### src/rtl/mem_sched_pkg.sv
// Shared types and constants for the memory access scheduler.
package mem_sched_pkg;

    localparam int unsigned NREQ           = 3;
    localparam int unsigned ID_W           = 2;
    localparam int unsigned CNT_W          = 4;
    localparam int unsigned ACCESS_CYC_DEF = 2;

    typedef enum logic [1:0] {
        ST_IDLE   = 2'd0,
        ST_LOAD   = 2'd1,
        ST_ACCESS = 2'd2,
        ST_DONE   = 2'd3
    } state_t;

    typedef logic [ID_W-1:0] req_id_t;

    localparam req_id_t REQ_FETCH = 2'd0;
    localparam req_id_t REQ_OPND  = 2'd1;
    localparam req_id_t REQ_DMA   = 2'd2;

    // Successor requester in the 0 -> 1 -> 2 -> 0 ring.
    function automatic req_id_t next_id(input req_id_t id);
        return (id == REQ_DMA) ? REQ_FETCH : req_id_t'(id + 2'd1);
    endfunction

endpackage

### src/rtl/rr_arbiter.sv
// 3-way requester arbiter: round-robin with MEM_SCHED_RR_EN, fixed priority otherwise.
module rr_arbiter
    import mem_sched_pkg::*;
(
`ifdef MEM_SCHED_RR_EN
    input  logic             CLK,
    input  logic             nCLR,
    input  logic             upd,
    input  req_id_t          upd_id,
`endif
    input  logic [NREQ-1:0]  req,
    output logic             gnt_valid_c,
    output req_id_t          gnt_id_c
);

`ifdef MEM_SCHED_RR_EN
    req_id_t ptr_q;
    req_id_t cand;

    // Pointer moves just past the last winner so it gets lowest priority next.
    always_ff @(posedge CLK) begin
        if (!nCLR) begin
            ptr_q <= REQ_FETCH;
        end else if (upd) begin
            ptr_q <= next_id(upd_id);
        end
    end

    always_comb begin
        gnt_valid_c = 1'b0;
        gnt_id_c    = ptr_q;
        cand        = ptr_q;
        for (int i = 0; i < int'(NREQ); i++) begin
            if (!gnt_valid_c && req[cand]) begin
                gnt_valid_c = 1'b1;
                gnt_id_c    = cand;
            end
            cand = next_id(cand);
        end
    end
`else
    always_comb begin
        gnt_valid_c = |req;
        gnt_id_c    = REQ_FETCH;
        if (req[0]) begin
            gnt_id_c = REQ_FETCH;
        end else if (req[1]) begin
            gnt_id_c = REQ_OPND;
        end else if (req[2]) begin
            gnt_id_c = REQ_DMA;
        end
    end
`endif

endmodule

### src/rtl/mem_sched.sv
// MAR/RAM access scheduler for fetch, operand and DMA requesters.
// Build option: MEM_SCHED_RR_EN selects round-robin arbitration (default fixed priority).
module mem_sched
    import mem_sched_pkg::*;
#(
    parameter int unsigned ADDR_W     = 16,
    parameter int unsigned ACCESS_CYC = ACCESS_CYC_DEF
) (
    input  logic              CLK,
    input  logic              nCLR,
    input  logic [NREQ-1:0]   req,
    input  logic [NREQ-1:0]   wr,
    input  logic [ADDR_W-1:0] addr0,
    input  logic [ADDR_W-1:0] addr1,
    input  logic [ADDR_W-1:0] addr2,
    output logic [ADDR_W-1:0] mar_din,
    output logic              nLm,
    output logic              nCE,
    output logic              nWE,
    output logic [NREQ-1:0]   ack,
    output logic              busy
);

    state_t            state_q, state_d;
    logic [CNT_W-1:0]  cnt_q, cnt_d;
    req_id_t           win_q, win_d;
    logic              wr_q, wr_d;
    logic [ADDR_W-1:0] mar_d;
    logic              nlm_d, nce_d, nwe_d, busy_d;
    logic [NREQ-1:0]   ack_d;

    logic              gnt_valid_c;
    req_id_t           gnt_id_c;
    logic [ADDR_W-1:0] gnt_addr_c;
    logic              gnt_wr_c;

`ifdef MEM_SCHED_RR_EN
    logic upd_c;
    assign upd_c = (state_q == ST_DONE);
`endif

    rr_arbiter u_arb (
`ifdef MEM_SCHED_RR_EN
        .CLK         (CLK),
        .nCLR        (nCLR),
        .upd         (upd_c),
        .upd_id      (win_q),
`endif
        .req         (req),
        .gnt_valid_c (gnt_valid_c),
        .gnt_id_c    (gnt_id_c)
    );

    // Address and write flag of the current arbitration winner.
    always_comb begin
        gnt_addr_c = addr0;
        gnt_wr_c   = wr[0];
        case (gnt_id_c)
            REQ_FETCH: begin gnt_addr_c = addr0; gnt_wr_c = wr[0]; end
            REQ_OPND:  begin gnt_addr_c = addr1; gnt_wr_c = wr[1]; end
            default:   begin gnt_addr_c = addr2; gnt_wr_c = wr[2]; end
        endcase
    end

    // Outputs are computed for the state being entered, then registered.
    always_comb begin
        state_d = state_q;
        cnt_d   = cnt_q;
        win_d   = win_q;
        wr_d    = wr_q;
        mar_d   = mar_din;
        nlm_d   = 1'b1;
        nce_d   = 1'b1;
        nwe_d   = 1'b1;
        ack_d   = '0;
        case (state_q)
            ST_IDLE: begin
                if (gnt_valid_c) begin
                    win_d   = gnt_id_c;
                    wr_d    = gnt_wr_c;
                    mar_d   = gnt_addr_c;
                    nlm_d   = 1'b0;
                    state_d = ST_LOAD;
                end
            end
            ST_LOAD: begin
                cnt_d   = CNT_W'(ACCESS_CYC - 1);
                nce_d   = 1'b0;
                nwe_d   = ~wr_q;
                state_d = ST_ACCESS;
            end
            ST_ACCESS: begin
                if (cnt_q == '0) begin
                    ack_d   = NREQ'(3'b001 << win_q);
                    state_d = ST_DONE;
                end else begin
                    cnt_d = CNT_W'(cnt_q - 1'b1);
                    nce_d = 1'b0;
                    nwe_d = ~wr_q;
                end
            end
            ST_DONE: begin
                state_d = ST_IDLE;
            end
            default: begin
                state_d = ST_IDLE;
            end
        endcase
        busy_d = (state_d != ST_IDLE);
    end

    always_ff @(posedge CLK) begin
        if (!nCLR) begin
            state_q <= ST_IDLE;
            cnt_q   <= '0;
            win_q   <= REQ_FETCH;
            wr_q    <= 1'b0;
            mar_din <= '0;
            nLm     <= 1'b1;
            nCE     <= 1'b1;
            nWE     <= 1'b1;
            ack     <= '0;
            busy    <= 1'b0;
        end else begin
            state_q <= state_d;
            cnt_q   <= cnt_d;
            win_q   <= win_d;
            wr_q    <= wr_d;
            mar_din <= mar_d;
            nLm     <= nlm_d;
            nCE     <= nce_d;
            nWE     <= nwe_d;
            ack     <= ack_d;
            busy    <= busy_d;
        end
    end

endmodule

### config.mk
export PLATFORM = asap7
export DESIGN_NAME = mem_sched
export DESIGN_NICKNAME = d
export VERILOG_FILES = /design/src/rtl/mem_sched_pkg.sv /design/src/rtl/rr_arbiter.sv /design/src/rtl/mem_sched.sv
export SDC_FILE = /design/constraint.sdc
export NUM_CORES = 1
export LEC_CHECK = 0
export ABC_AREA = 1
export BUFFER_PORTS_ARGS = -buffer_cell BUFx2_ASAP7_75t_R
export CAP_MARGIN = 10
export CORE_MARGIN = 1.5
export CORE_UTILIZATION = 55
export CORNER = BC
export DETAILED_ROUTE_END_ITERATION = 12
export GPL_TIMING_DRIVEN = 1
export MAX_ROUTING_LAYER = M5
export PLACE_DENSITY_LB_ADDON = 0.1
export SETUP_SLACK_MARGIN = 50.0
export SYNTH_ARGS = -nofsm -noshare
export SYNTH_HDL_FRONTEND = slang
export SYNTH_SLANG_ARGS = --single-unit
export TNS_END_PERCENT = 1
### constraint.sdc
# times in ps, capacitances in fF
create_clock -name CLK -period 420 [get_ports CLK]
set_input_delay 63 -clock CLK [delete_from_list [all_inputs] [get_ports CLK]]
set_output_delay 63 -clock CLK [all_outputs]
set_load 2 [all_outputs]
==> impl_results.md, run 1 <==
* Skew-Pair Late Insertion Delay at approximately 37 ps
* Critical path class: in -> reg
* First-pass GRT wire length at 865 µm
* Initial DRC count at 28
* Hold endpoint: ack[0]
* PwrDens at roughly 14,000 mW/mm²
* Placement row count at 26
* Via density at between 5 and 6
* Max_slew headroom at 0.595
* Core Footprint at 51.2 µm²
* Setup Buffers After CTS at 0
* R2R setup slack at 235 ps
* GRT overflow at 0
* Cell mode on critical path: INVx1
* Placer Congestion at 0.564
* WL M4 at 51 µm
* Mapped Area at between 20 and 30 µm²
* Die area at 106 µm²
* Post-synth top area cell: DFFHQNx1
* Boundary pin count at 79
* Register-to-Register Path Depth at 5
* Slowest stage delay, CP at about 47 ps
* Least-Margin Pin Slew at 130 ps
* Cells after DPL at 379
* Fin Setup TNS at 0 ps
* DIE WIDTH at 10.3 µm
* LEAKAGE at 0.0197 µW
* Largest family of logic cells by synthesized area: compound AO/OA/AOI/OAI gates
* Post-route insts no fill at 387
* First-pass DRT Iterations at 2
* Power share of the clock group at 0.191
* Top cell type's share of synthesized area at 0.318
* P_int at 302 µW
* Initial core utilization at 0.573
* Crit-path cells: BUFx2 -> INVx1 -> NOR2x1 -> INVx1 -> AO21x1
* TritonCTS clock tree: done
* Share of layout cells above drive strength 1 at 0.301
* WP buf/inv at 3
* Critical Path Fanout Max at 26
* Syn-to-layout area delta at 23.4%
* Via Count at 2,073
* Compound-Gate Fraction of Synth Area at 0.276
* Syn. warnings at 1
* Highest metal used: M5
* Yosys reg bits at 32
* Critical Path End Type: flip-flop
* Top post-synthesis cells by area: DFFHQNx1 32%, OAI21x1 15%, AOI21x1 11%
* GRT Overall Usage at 0.0798
* Net Sw Frac at 0.384
* Synth unique cells at 24
* Residual DRC at 0
* P_sw at 188 µW
* Adder-cell share of the synthesized area at 0
* Slowest CP cell: INVx1
* Min-delay src: win_q[0]
* Simple-Gate Fraction of Synth Area at 0.232
* Post-Syn Instances at 258
* Final Slew Violations at 0
* WP data arrival at ~220 ps
* Routed length on M3 at 222 µm
* Worst r2r src: state_q[0]
* Total of max-cap violations at 0
* Min-Delay Path Class: reg -> reg
* Final #Nets at 390
* Post-Route WL at 511 µm
* CTS clk-pin slew, worst paths at 22 ps
* Post-DR wirelength/cell at 1.32 µm
* H-tree levels at 2
* M2 wire length at 183 µm
* XOR/XNOR share of the synthesized area at 0.0109
* Antenna viol nets, final at 0
* Hold Fails Final Rpt at 0
* Post-synthesis sequential area ratio at 0.318
* Combinational share of power at 0.432
* PortBufs at 78
* Final period utilization at 0.444
* Min cycle time layout at 187 ps
* Vias in the first global route at 2,059
* Resized Gates After CTS at 0
* CP required at between 400 and 500 ps
* Maximum VDD drop at about 3.7 mV
* Skew final at 2.98 ps
* Cts bufs inserted at 5
* Antenna cells at 0
* Root Buffer: BUFx2
* Worst Hold Depth at 1
* Max frequency at 5360 MHz
* Worst setup SP type: input pin
* Clk sink count at 32
* Dpl hpwl at around 430 µm
* Die height at 10.3 µm
* CP top delay family: buffers and inverters
* Mean post-synth cell area at 0.114 µm²
* RSZ-0062 raised after global routing: false
* # hold bufs at CTS at 0
* Sequential power share at 0.377
* Final setup viols at 0
* Status: complete, no violations
* Syn Nets at 314
* Worst-case clock buffer depth at 2
* End of the worst register-to-register path: win_q[1]
* Largest net degree at the start of global routing at about 40
worst max path at each step:
stage | startpoint | end | slack [ps] | cells after the start
3_5_place_dp | nCLR | nCE | 199 | 5
6_report | nCLR | nCE | 233 | 5
2_1_floorplan | req[1] | mar_din[13] | 256 | 6
3_3_place_gp | nCLR | nCE | 201 | 5
4_1_cts | state_q[0] | win_q[1] | 240 | 5
5_1_grt | state_q[0] | win_q[1] | 228 | 5
worst reg2reg max path, delay by kind of cell, from the launching register on:
kind | cells | stage delay (ps)
and+or+nand+nor | 1 | 21
DFF | 1 | 55
buffers and inverters | 1 | 45
AOI/OAI and AO/OA | 3 | 58
flip-flops by register name, summed over array words and instances (netlist names):
name	count
ack	3
mar_din	16
nCE	1
nWE	1
state_q	2
win_q	2
nLm	1
busy	1
wr_q	1
cnt_q	4
kinds of logic after synthesis:
family,Yosys count
buf+inv,82
simple gates,72
compound gates,70
flops,32
xor+xnor,2
power by group through the flow:
| stage | registers (µW) | logic [µW] | clock network, µW |
|---|---|---|---|
| finish | 185 | 212 | 93.7 |
| global route | 186 | 224 | 98.4 |
| detailed placement | 190 | 214 | 0 |
| global placement | 190 | 211 | 0 |
| CTS | 185 | 214 | 94.5 |
| floorplan | 185 | 187 | 0 |
layer usage:
metal	global-route usage	vias up
M7	-	-
M6	-	0
M5	0.0435	0
M4	0.0301	47
M3	0.112	117
M2	0.118	984
M1	-	925
layout make-up:
cell class | instances | area [µm²]
multi-input cells | 144 | 15.2
fillers | 287 | 15.0
flip-flops and latches | 32 | 9.33
repair buffers | 80 | 6.04
inverters | 71 | 3.15
well taps | 52 | 1.52
clock buffers | 8 | 0.948
synth_stat cells:
cell / instances
NAND2x2: 1
OA211x2: 1
AND4x1: 3
OR4x1: 1
XNOR2x2: 2
INVx1: 69
NOR2x2: 4
BUFx2: 1
AO21x1: 1
DFFHQNx1: 32
BUFx8: 1
BUFx3: 2
OA21x2: 3
NAND3x1: 2
AOI21x1: 28
BUFx6f: 4
NOR2x1: 35
AND3x1: 1
BUFx4f: 1
OAI21x1: 37
NAND2x1: 25
BUFx12f: 2
INVx3: 1
INVx2: 1
metrics by stage:
stage           util  worst slack, ps  cell area [µm²]  power [µW]  hold slack [ps]
2_1_floorplan      -              256             29.3         372             39.8
3_3_place_gp   0.683              201             35.0         401             40.9
3_5_place_dp   0.689              199             35.2         404             41.1
4_1_cts        0.707              240             36.2         493             41.5
5_1_grt        0.707              228             36.2         509             43.0
6_report       0.707              233             36.2         491             41.5
placed cells by master (no fill, tap or decap):
cell / Yosys / routed
NAND3x1: 2 / 2
BUFx4f: 1 / 1
NOR2x1: 35 / 35
XNOR2x2: 2 / 2
AO21x1: 1 / 1
BUFx12f: 2 / 1
BUFx12: 0 / 2
INVx3: 1 / 1
OA21x2: 3 / 3
DFFHQNx1: 32 / 32
NAND2x2: 1 / 1
BUFx3: 2 / 1
OAI21x1: 37 / 37
INVx2: 1 / 1
AND4x1: 3 / 3
AOI21x1: 28 / 28
INVx1: 69 / 69
AND3x1: 1 / 1
NAND2x1: 25 / 25
NOR2x2: 4 / 4
BUFx2: 1 / 83
OA211x2: 1 / 1
OR4x1: 1 / 1
Note: power is estimated with default switching activity, not from simulation.
==> inputs of run 2 (changes only) <==
--- a/config.mk
+++ b/config.mk
@@ -9,7 +9,7 @@
 export BUFFER_PORTS_ARGS = -buffer_cell BUFx2_ASAP7_75t_R
 export CAP_MARGIN = 10
 export CORE_MARGIN = 1.5
-export CORE_UTILIZATION = 55
+export CORE_UTILIZATION = 47
 export CORNER = BC
 export DETAILED_ROUTE_END_ITERATION = 12
 export GPL_TIMING_DRIVEN = 1
==> constraint.sdc (replaced) <==
# times in ps, capacitances in fF
create_clock -name CLK -period 170 [get_ports CLK]
set_input_delay 25.5 -clock CLK [delete_from_list [all_inputs] [get_ports CLK]]
set_output_delay 25.5 -clock CLK [all_outputs]
set_load 2 [all_outputs]
==> run 2 against run 1 <==
  * Non-clock buffer count grew 14
  * Count of clock-buffer cells in the layout shrank 1
  * Register-to-register slack lost 200 ps
  * Final area grew 3.6%
  * Sequential power grew 140%
  * Highest routed layer unchanged
==> impl_results.md, run 2 (same netlist as run 1, synthesis figures left out) <==
* Status: complete, no violations
* Initial DRC count at 10
* Routed length on M3 at 247 µm
* Crit-path cells: NAND2x1 -> AOI21x1 -> BUFx10 -> OAI21x1 -> AOI21x1
* WP data arrival at approximately 170 ps
* Post-DR wirelength/cell at 1.38 µm
* Dpl hpwl at 457 µm
* Via Count at 2,140
* Final period utilization at 0.818
* GRT Overall Usage at 0.0811
* DIE WIDTH at 10.9 µm
* Final setup viols at 0
* Top reg by flops: mar_din
* Slowest stage delay, CP at ~50 ps
* Residual DRC at 0
* PwrDens at about 33,000 mW/mm²
* H-tree levels at 2
* LEAKAGE at around 0.021 µW
* Final Slew Violations at 0
* TritonCTS clock tree: done
* Final core utilization at 0.629
* RSZ-0062 raised after global routing: true
* Skew-Pair Late Insertion Delay at 38 ps
* CTS clk-pin slew, worst paths at 23 ps
* Via density at 5.28
* Placer Congestion at roughly 0.54
* Least-Margin Pin Slew at 81.2 ps
* Core Footprint at 59.6 µm²
* Boundary pin count at 79
* Post-Route WL at 560 µm
* Initial core utilization at 0.492
* Cell mode on critical path: AOI21x1
* Max frequency at 7190 MHz
* Antenna cells at 0
* Most frequent cells in the layout: 83 x BUFx2, 68 x INVx1, 37 x OAI21x1
* Largest register FFs at 16
* Min cycle time layout at 139 ps
* Die height at about 11 µm
* Skew final at 3.29 ps
* Slowest CP cell: DFFHQNx1
* Max_slew headroom at 0.746
* Hold WS at between 10 and 15 ps
* Largest regs: mar_din: 16 flops, cnt_q: 4 flops, ack: 3 flops
* Worst setup SP type: flip-flop
* CP required at about 200 ps
* Commonest non-fill, non-tap cell in the layout: BUFx2
* Die area at approximately 120 µm²
* M2 wire length at 216 µm
* First-pass DRT Iterations at 2
* Tot Pwr at 1230 µW
* Filler Cell Count at 367
* # hold bufs at CTS at 0
* Total of max-cap violations at 0
* CP top delay family: flip-flops
* GRT overflow at 0
* Min-Delay Path Class: in -> reg
* Dpl ws at 19.8 ps
* WL M4 at 49 µm
* Final #Nets at 404
* Clk sink count at 32
* Vias in the first global route at 2,282
* PortBufs at slightly below 80
* Critical Path Fanout Max at 10
* First-pass GRT wire length at 978 µm
* Syn-to-layout area delta at 27.8%
* Hold Fails Final Rpt at 0
* WP buf/inv at 1
* Critical path class: reg -> reg
* Fin Setup TNS at 0 ps
* Setup ws final at 30.9 ps
* Cts bufs inserted at 5
* Maximum VDD drop at 7.81 mV
* Worst-case clock buffer depth at 2
* Critical Path End Type: flip-flop
* Placement row count at 28
* Root Buffer: BUFx2
* Antenna viol nets, final at 0
* Share of layout cells above drive strength 1 at 0.338
* Largest net degree at the start of global routing at 19
[run 2: changes by cell type in the layout (fill, tap and decap cells not counted), moves of 2 or more]
cell    delta
BUFx4f     +2
BUFx12     -2
BUFx3      +9
BUFx6f     +3
[run 2: worst min-delay path: stages]
cell and delay (ps):
BUFx2 20, OAI21x1 8, AOI21x1 6
[run 2: final timing paths]
kind | from | cells past startpoint | end | slack (ps)
setup / recovery | state_q[1] | 5 | mar_din[12] | 31
hold / removal | nCLR | 3 | mar_din[6] | 10
setup reg to reg | state_q[1] | 5 | mar_din[12] | 31
hold reg to reg | win_q[0] | 1 | ack[2] | 42
[run 2: layout make-up]
class                   instances  area [µm²]  share of cell area
clock inverters                 1      0.0729             0.00194
flip-flops and latches         32        9.35               0.249
multi-input cells             144        15.3               0.407
repair buffers                 94        7.42               0.198
inverters                      71        3.16              0.0844
well taps                      56        1.63              0.0435
clock buffers                   7       0.598              0.0159
[run 2: repair_timing]
| action | in CTS | in global routing |
|---|---|---|
| resized for setup | 3 | 2 |
| gates cloned | 2 | 0 |
| setup buffers | 6 | 0 |
| endpoints found under the setup margin | 52 | 53 |
[run 2: metal layers]
metal	GRT usage	part of all wire
M2	0.127	0.39
M3	0.115	0.44
M4	0.0256	0.088
M5	0.0391	0.084
M6	-	0
M7	-	0
[run 2: stage by stage]
step                      instances  instance area [µm²]
after floorplan                 258                 29.3
after global placement          389                 36.0
after detailed placement        389                 36.0
after CTS                       405                 37.5
after global routing            405                 37.5
final                           405                 37.5
[run 2: power breakdown]
part	internal, µW	total (µW)	switching (µW)
sequential	415	448	33.0
combinational	256	610	354
clock	70.8	172	101
==> inputs of run 3 (changes only) <==
==> constraint.sdc (replaced) <==
# times in ps, capacitances in fF
create_clock -name CLK -period 120 [get_ports CLK]
set_input_delay 18 -clock CLK [delete_from_list [all_inputs] [get_ports CLK]]
set_output_delay 18 -clock CLK [all_outputs]
set_load 2 [all_outputs]
==> run 3 against run 2 <==
  * The flow now finishes with violations (setup timing)
  * Register-to-register slack got worse by 47 ps
  * Sequential power grew 42%
  * Critical path type unchanged
  * Highest routed layer unchanged
  * Core utilization rose by 4.1 points
  * Critical path depth stayed put
  * Count of clock-buffer cells in the layout stayed put
  * First-iteration DRC count rose to 2.8 times the previous value
  * Largest cell class unchanged
==> impl_results.md, run 3 (same netlist as run 1, synthesis figures left out) <==
* End of the worst register-to-register path: mar_din[5]
* Die area at about 120 µm²
* Tot Pwr at 1940 µW
* Via Count at around 2,200
* Fin Setup TNS at -335 ps
* Worst-case clock buffer depth at 2
* Largest net degree at the start of global routing at 14
* Root Buffer: BUFx2
* PwrDens at 48,500 mW/mm²
* Placement row count at 28
* Hold endpoint: mar_din[1]
* Slowest CP cell: DFFHQNx2
* Vias in the first global route at between 2,000 and 2,500
* Die height at about 11 µm
* Placer Congestion at between 0.5 and 0.6
* Filler Cell Count at ~380
* GRT Overall Usage at 0.0793
* First-pass DRT Iterations at 3
* WL M4 at between 50 and 60 µm
* TritonCTS clock tree: done
* Residual DRC at 0
* Min-delay src: addr2[1]
* Final setup viols at 42
* Min cycle time layout at 136 ps
* DIE WIDTH at 10.9 µm
* Post-DR wirelength/cell at 1.34 µm
* H-tree levels at 2
* PortBufs at 78
* CP required at roughly 150 ps
* Post-route insts no fill at around 420
* CTS clk-pin slew, worst paths at 26 ps
* # hold bufs at CTS at 0
* Crit-path cells: NAND2x1 -> AOI21x1 -> BUFx6f -> BUFx3 -> AOI21x1
* GRT overflow at 0
* Hold Fails Final Rpt at 0
* Most frequent cells in the layout: 64 x INVx1, 60 x BUFx2, 45 x BUFx3
* Maximum VDD drop at 11.9 mV
* Final period utilization at 1.13
* RSZ-0062 raised after global routing: true
* WP data arrival at 167 ps
* Boundary pin count at 79
* Dpl hpwl at around 480 µm
* Skew-Pair Late Insertion Delay at 38 ps
* M2 wire length at 212 µm
* Max frequency at between 7000 and 8000 MHz
* Share of layout cells above drive strength 1 at 0.380
* Cts bufs inserted at 5
* R2R setup slack at -16 ps
* LEAKAGE at 0.0237 µW
* Slowest stage delay, CP at around 49 ps
* Critical path class: reg -> reg
* Antenna cells at 0
* Via density at 5.29
* Largest register FFs at 16
* Initial DRC count at 28
* First-pass GRT wire length at 949 µm
* Min-Delay Path Class: in -> reg
* WP buf/inv at 2
* Top reg by flops: mar_din
* Final Slew Violations at 0
* Worst r2r src: state_q[0]
* Post-Route WL at 566 µm
* Register-to-Register Path Depth at 5
* Dpl ws at -16.7 ps
* Skew final at roughly 2.5 ps
* Final #Nets at 421
* Critical Path End Type: flip-flop
* Antenna viol nets, final at 0
* Cells after DPL at slightly above 400
* CP top delay family: flip-flops
* Failing checks: setup timing
* Least-Margin Pin Slew at about 42 ps
* Largest regs: mar_din: 16 flops, cnt_q: 4 flops, ack: 3 flops
* Cell mode on critical path: AOI21x1
* Setup ws final at -15.8 ps
* Status: finished, violations left
* Critical Path Fanout Max at 12
* Max_slew headroom at 0.869
* Total of max-cap violations at 0
* Clk sink count at 32
* Core Footprint at 59.6 µm²
* Worst setup SP type: flip-flop
* Worst Hold Depth at 5
* Routed length on M3 at roughly 250 µm
* Commonest non-fill, non-tap cell in the layout: INVx1
* Initial core utilization at 0.492
* Syn-to-layout area delta at 36.1%
-- run 3: changes by cell type in the layout (fill, tap and decap cells not counted) --
| cell | previous run | this run |
|---|---|---|
| INVx2 | 2 | 6 |
| INVx3 | 2 | 1 |
| INVx1 | 68 | 64 |
| BUFx2 | 83 | 60 |
| BUFx4f | 3 | 1 |
| BUFx6f | 3 | 10 |
| INVx5 | 0 | 1 |
| BUFx3 | 10 | 45 |
| BUFx10 | 1 | 0 |
| BUFx4 | 1 | 0 |
| BUFx12 | 0 | 2 |
-- run 3: repair_timing --
item / CTS / global route
pin swaps: 11 / 2
gates resized for setup: 24 / 7
setup buffers: 1 / 3
cloned: 1 / 0
endpoints found under the setup margin: 55 / 55
-- run 3: how the worst max path moves through the flow --
stage / depth (start not counted) / from / endpoint
after global placement: 5 / state_q[0] / mar_din[1]
after CTS: 5 / state_q[0] / mar_din[3]
after global routing: 5 / state_q[1] / mar_din[9]
after detailed placement: 5 / state_q[0] / mar_din[2]
after floorplan: 5 / state_q[0] / mar_din[11]
final: 5 / state_q[0] / mar_din[5]
-- run 3: final cells by class --
cell class,count,area (µm²),area share
clock buffers,7,0.831,0.0208
inverters,71,3.22,0.0807
clock inverters,1,0.102,0.00256
repair buffers,111,9.52,0.238
multi-input cells,144,15.3,0.382
well taps,56,1.63,0.0409
flip-flops and latches,32,9.35,0.234
-- run 3: metal layers --
layer / GRT usage / vias up / part of all wire
M7: - / - / 0
M6: - / 0 / 0
M5: 0.0374 / 0 / 0.088
M4: 0.0316 / 46 / 0.095
M3: 0.113 / 116 / 0.44
M2: 0.119 / 1082 / 0.37
M1: - / 987 / -
-- run 3: worst min-delay path, stage by stage --
cell,delay (ps)
BUFx2,10
INVx1,6
OAI21x1,6
NOR2x1,7
AOI21x1,7
-- run 3: power by group --
group | leakage (µW) | total, µW | switching [µW] | internal, µW
logic | 0.0178 | 975 | 522 | 452
registers | 0.00511 | 636 | 48.5 | 587
clock network | 0.000756 | 327 | 152 | 175
total | 0.0237 | 1940 | 723 | 1210
-- run 3: stage by stage --
| step | cell area, µm² | hold slack (ps) | utilization |
|---|---|---|---|
| final | 39.9 | 1.94 | 0.670 |
| after global routing | 39.9 | 2.02 | 0.670 |
| after CTS | 39.5 | 2.03 | 0.663 |
| after detailed placement | 38.1 | 41.1 | 0.638 |
| after global placement | 38.1 | 40.9 | 0.638 |
| after floorplan | 29.3 | 27.9 | - |
